--- src/rtl/demux1_16_deser_pkg.sv ---
// Shared widths and FSM state encodings for the 1:16 serial-to-parallel deserializer.
package demux1_16_deser_pkg;
  localparam int WORD_W = 16;
  localparam int IDX_W  = 4;

  typedef enum logic [1:0] {
    ST_IDLE    = 2'd0,
    ST_COLLECT = 2'd1,
    ST_HOLD    = 2'd2
  } state_t;
endpackage

--- src/rtl/idx_cnt4.sv ---
// 4-bit up/down index counter with synchronous load and a terminal-count flag.
module idx_cnt4
  import demux1_16_deser_pkg::*;
#(
  parameter logic [IDX_W-1:0] RST_VAL = '0
) (
  input  logic             clk,
  input  logic             rst,
  input  logic             load,
  input  logic [IDX_W-1:0] load_val,
  input  logic             en,
  input  logic             up,
  output logic [IDX_W-1:0] cnt,
  output logic             tc
);

  always_ff @(posedge clk or posedge rst) begin
    if (rst)       cnt <= RST_VAL;
    else if (load) cnt <= load_val;
    else if (en)   cnt <= up ? cnt + 4'd1 : cnt - 4'd1;
  end

  assign tc = up ? (cnt == 4'hF) : (cnt == 4'h0);

endmodule

--- src/rtl/demux1_16_deser.sv ---
// Collects 16 handshaked serial bits into a word and hands it to a valid/ready output register.
//
//   state      | meaning
//   -----------+-----------------------------------------------------------
//   ST_IDLE    | waiting for start, din not accepted
//   ST_COLLECT | accepting bits into shreg[sel]
//   ST_HOLD    | full word in shreg, waiting for the output register to free
module demux1_16_deser
  import demux1_16_deser_pkg::*;
#(
  parameter int LSB_FIRST = 0
) (
  input  logic              clk,
  input  logic              rst,
  input  logic              start,
  input  logic              din,
  input  logic              din_valid,
  output logic              din_ready,
  output logic [IDX_W-1:0]  sel,
  output logic [WORD_W-1:0] op,
  output logic              op_valid,
  input  logic              op_ready,
  output logic              busy
);

  localparam logic             COUNT_UP  = (LSB_FIRST != 0);
  localparam logic [IDX_W-1:0] START_IDX = COUNT_UP ? 4'd0 : 4'd15;

  state_t              state, state_next;
  logic [WORD_W-1:0]   shreg, word_next;
  logic                cnt_load, cnt_en, bit_we, xfer, last_idx, out_free;

  // Wrap-around after the final index lands the counter back on START_IDX.
  idx_cnt4 #(.RST_VAL(START_IDX)) u_idx (
    .clk      (clk),
    .rst      (rst),
    .load     (cnt_load),
    .load_val (START_IDX),
    .en       (cnt_en),
    .up       (COUNT_UP),
    .cnt      (sel),
    .tc       (last_idx)
  );

  assign out_free  = !op_valid || op_ready;
  assign din_ready = (state == ST_COLLECT);
  assign busy      = (state != ST_IDLE);

  always_comb begin
    state_next = state;
    cnt_load   = 1'b0;
    cnt_en     = 1'b0;
    bit_we     = 1'b0;
    xfer       = 1'b0;
    case (state)
      ST_IDLE: begin
        if (start) begin
          state_next = ST_COLLECT;
          cnt_load   = 1'b1;
        end
      end
      ST_COLLECT: begin
        if (start) begin
          cnt_load = 1'b1;
        end else if (din_valid) begin
          bit_we = 1'b1;
          cnt_en = 1'b1;
          if (last_idx) begin
            if (out_free) begin
              xfer       = 1'b1;
              state_next = ST_IDLE;
            end else begin
              state_next = ST_HOLD;
            end
          end
        end
      end
      ST_HOLD: begin
        if (out_free) begin
          xfer       = 1'b1;
          state_next = ST_IDLE;
        end
      end
      default: state_next = ST_IDLE;
    endcase
  end

  always_comb begin
    word_next = shreg;
    if (bit_we) word_next[sel] = din;
  end

  always_ff @(posedge clk or posedge rst) begin
    if (rst) begin
      state <= ST_IDLE;
      shreg <= '0;
    end else begin
      state <= state_next;
      shreg <= word_next;
    end
  end

  // A transfer on the same edge as a consume keeps op_valid high with the new word.
  always_ff @(posedge clk or posedge rst) begin
    if (rst) begin
      op       <= '0;
      op_valid <= 1'b0;
    end else if (xfer) begin
      op       <= word_next;
      op_valid <= 1'b1;
    end else if (op_ready) begin
      op_valid <= 1'b0;
    end
  end

endmodule

--- config.mk ---
export PLATFORM = asap7
export DESIGN_NAME = demux1_16_deser
export DESIGN_NICKNAME = d
export VERILOG_FILES = /design/src/rtl/demux1_16_deser_pkg.sv /design/src/rtl/idx_cnt4.sv /design/src/rtl/demux1_16_deser.sv
export SDC_FILE = /design/constraint.sdc
export NUM_CORES = 1
export LEC_CHECK = 0
export BUFFER_PORTS_ARGS = -buffer_cell BUFx3_ASAP7_75t_R
export CELL_PAD_IN_SITES_DETAIL_PLACEMENT = 0
export CELL_PAD_IN_SITES_GLOBAL_PLACEMENT = 1
export CORE_MARGIN = 3
export CORE_UTILIZATION = 50
export CORNER = WC
export CTS_BUF_LIST = BUFx16f_ASAP7_75t_R
export DETAILED_ROUTE_END_ITERATION = 7
export GPL_ROUTABILITY_DRIVEN = 0
export PLACE_DENSITY_LB_ADDON = 0.1
export SYNTH_ARGS = -nofsm -noshare
export SYNTH_HDL_FRONTEND = slang
export SYNTH_HIERARCHICAL = 1
export SYNTH_MINIMUM_KEEP_SIZE = 0
export SYNTH_SLANG_ARGS = --single-unit
export TNS_END_PERCENT = 20
--- constraint.sdc ---
# times in ps, capacitances in fF
create_clock -name clk -period 740 [get_ports clk]
set_clock_uncertainty 20 [all_clocks]
set_input_delay 37 -clock clk [delete_from_list [all_inputs] [get_ports clk]]
set_output_delay 37 -clock clk [all_outputs]
set_load 1 [all_outputs]
==> results.cfg <==
[status]
status = finished clean

[logic_synthesis]
synth_compound_area_share_pct = 14.7
synth_comb_area_leader = simple AND/OR/NAND/NOR gates
syn_area_um2 = 30.5
syn-instance-count = 215
synth_commonest_cells = DFFASRHQNx1 (39), INVx1 (29), NAND2x1 (26)
ys_seq_area_share_pct = 48.5
synth_top_area_cell = DFFASRHQNx1
yosys_most_used_dff = DFFASRHQNx1
synth-seq-cells = 39
yosysWarnings = 33
synth_most_common_cell = DFFASRHQNx1
synth_top_area_share_pct = 48.5
synthSimpleGateAreaFrac_pct = 25.3
synth-adder-area-share_pct = 0.670
synthArstFlopShare_pct = 100
synth_xor_area_share_pct = 1.68
synthTopCellsByArea = DFFASRHQNx1 (49%), NAND2x1 (7.5%), OA21x2 (5.7%), AOI21x1 (5.4%), INVx1 (4.2%)
syn_avg_cell_area_um2 = 0.142
ys_types = 32

[sta]
worstMarginPinSlew_ps = 231
rsz0062_at_grt = no
finalSetupTns_ps = 0
max_freq_mhz = 1790
finalCritPeriodShare_pct = 75.5
holdWs_ps = 1.85
period_minus_slack_ps = 558
setup_violations = 0
slew_headroom_pct = 27.9
hold_viol_final = 0
setup_ws_ps = 182
slew_viol_final = 0

[min_path]
hold_start = din_valid
hold_path.class = in -> reg

[drt]
first_pass_iters = 3
wl_per_cell_um = 1.68
drc = 0
vias = 2119
wirelength_um = 572
ant_nets = 0
drt_iter0_drc = 81
vias_per_cell = 6.21

[floorplanning]
die-area_um2 = 191
die_w_um = 13.8
core_area_um2 = 58.8
fp.dieH_um = 13.8
ioPinCount = 29
num_rows = 28
start_util_pct = 51.8

[clock_tree]
htreeDepth = 2
postCtsSetupBuffers = 0
cts_hold_buffers = 2
numCtsBuffers = 5
clk_latency_ps = 55
clockBufferDepth = 2
root_buffer = BUFx16f
cts.sinks = 39
clk_pin_slew_worst_paths_ps = 14
cts_tree = built
cts_resized = 0

[layout]
nNetsFinal = 292
drive_above_1_share_pct = 28.8
area_growth_pct = 22.9
fin_cells = 341
diodes = 0
fill_cells = 365
seq_area_um2 = 14.8
multi_input_area_um2 = 12.9

[worst_setup_path]
path_cells = AND4x2 -> AO21x2 -> INVx1 -> OR5x1 -> AO21x2 -> NAND2x1 -> OA21x2
cp.arrival_ps = 561
critical_path_buf_inv_count = 1
cp_slowest_cell = DFFASRHQNx1
worst_setup_path_end_kind = register
critPathMaxStageDelay_ps = 107
cp_top_family = simple AND/OR/NAND/NOR gates
timing.rr.start = u_idx/cnt[2]
worstSetupPathType = reg -> reg
startpoint_type = register
cp.required_ps = 742
crit_start = u_idx/cnt[2]
path_max_fanout = 32
path_common_cell = AO21x2

[grt]
grt.overflow.total = 0
grt_max_degree = 36
grt_pass1_wl_um = 922
grt_usage_pct = 3.64
grt_pass1_vias = 1834

[power_and_ir_drop]
peakVddDrop_mv = 1.37
p_leak_nw = 373
p_per_area_nw_per_um2 = 4830

[run]
maxCapViolations = 0

[placed_design]
dpl.hpwl_um = 416
place_worst_setup_slack_ps = 186
portBuffers = 28
placedCellCount = 332
-- logic make-up after synthesis --
group | count (synthesis)
DFF | 39
AOI/OAI and AO/OA | 42
buffers and inverters | 46
adders and majority gates | 1
other | 3
and+or+nand+nor | 81
xor gates and xnor gates | 3
-- flip-flops by register name, summed over array words and instances (netlist names) --
register	count
op_valid	1
u_idx/cnt	4
shreg	16
state	2
op	16
-- power breakdown --
part | leakage (nW) | internal [mW] | switching [mW]
sequential | 110 | 0.0683 | 0.00855
combinational | 227 | 0.0242 | 0.0241
clock | 36.8 | 0.0369 | 0.0186
total | 373 | 0.129 | 0.0513
-- layout make-up --
type | instances | area share [%]
Sequential cell | 39 | 39.5
Multi-Input combinational cell | 127 | 34.5
Timing Repair Buffer | 30 | 6.93
Tie cell | 46 | 5.37
Inverter | 36 | 4.71
Tap cell | 56 | 4.36
Clock buffer | 5 | 4.28
Clock inverter | 2 | 0.312
-- layout by cell type (no fill, tap or decap), types with 2 or more instances in the layout --
cell | netlist | final
TIEHIx1 | 2 | 43
DFFASRHQNx1 | 39 | 39
INVx1 | 29 | 28
BUFx3 | 0 | 28
NAND2x1 | 26 | 26
OA21x2 | 17 | 17
AOI21x1 | 14 | 14
AND4x1 | 11 | 11
AND2x2 | 11 | 11
OR4x1 | 9 | 9
OR3x1 | 7 | 7
INVx2 | 3 | 6
AND5x1 | 5 | 5
BUFx16f | 0 | 5
AO21x1 | 5 | 4
OAI21x1 | 4 | 4
OR5x1 | 3 | 3
INVx3 | 3 | 3
NOR2x1 | 3 | 3
TIELOx1 | 1 | 3
AO21x2 | 1 | 2
BUFx2 | 8 | 2
AND4x2 | 2 | 2
-- through the flow --
step	utilization (%)	power (mW)	area (um2)
finish	63.7	0.181	37.4
global route	63.7	0.188	37.4
CTS	63.7	0.183	37.4
detailed placement	60.5	0.127	35.6
global placement	60.5	0.126	35.6
floorplan	-	0.113	32.3
-- metal layers --
layer | wire [um] | part of all wire (%) | vias to the layer above | global-route usage (%)
M5 | 18 | 3.1 | 0 | 1.24
M7 | 0 | 0 | - | 0
M1 | - | - | 804 | -
M3 | 261 | 46 | 107 | 6.33
M4 | 56 | 9.8 | 28 | 1.45
M6 | 0 | 0 | 0 | 0
M2 | 235 | 41 | 1180 | 8.79
-- path summary, 6_finish.rpt --
| kind | depth (start not counted) | to | slack (ps) |
|---|---|---|---|
| hold / removal | 3 | state[0] | 2 |
| setup / recovery | 7 | op[3] | 182 |
| max in group asynchronous | 3 | op[14] | 602 |
| setup reg to reg | 7 | op[3] | 182 |
| hold reg to reg | 1 | shreg[7] | 58 |
| min in group asynchronous | 3 | u_idx/cnt[0] | 9 |
-- worst register-to-register path: cells and delay by family, from the launching register on --
| kind | cells | stage delay, ps |
|---|---|---|
| AO/OA/AOI/OAI | 3 | 183 |
| AND/OR/NAND/NOR | 3 | 203 |
| buffers and inverters | 1 | 12 |
| flip-flops | 1 | 107 |
Note: power is estimated with default switching activity, not from simulation.
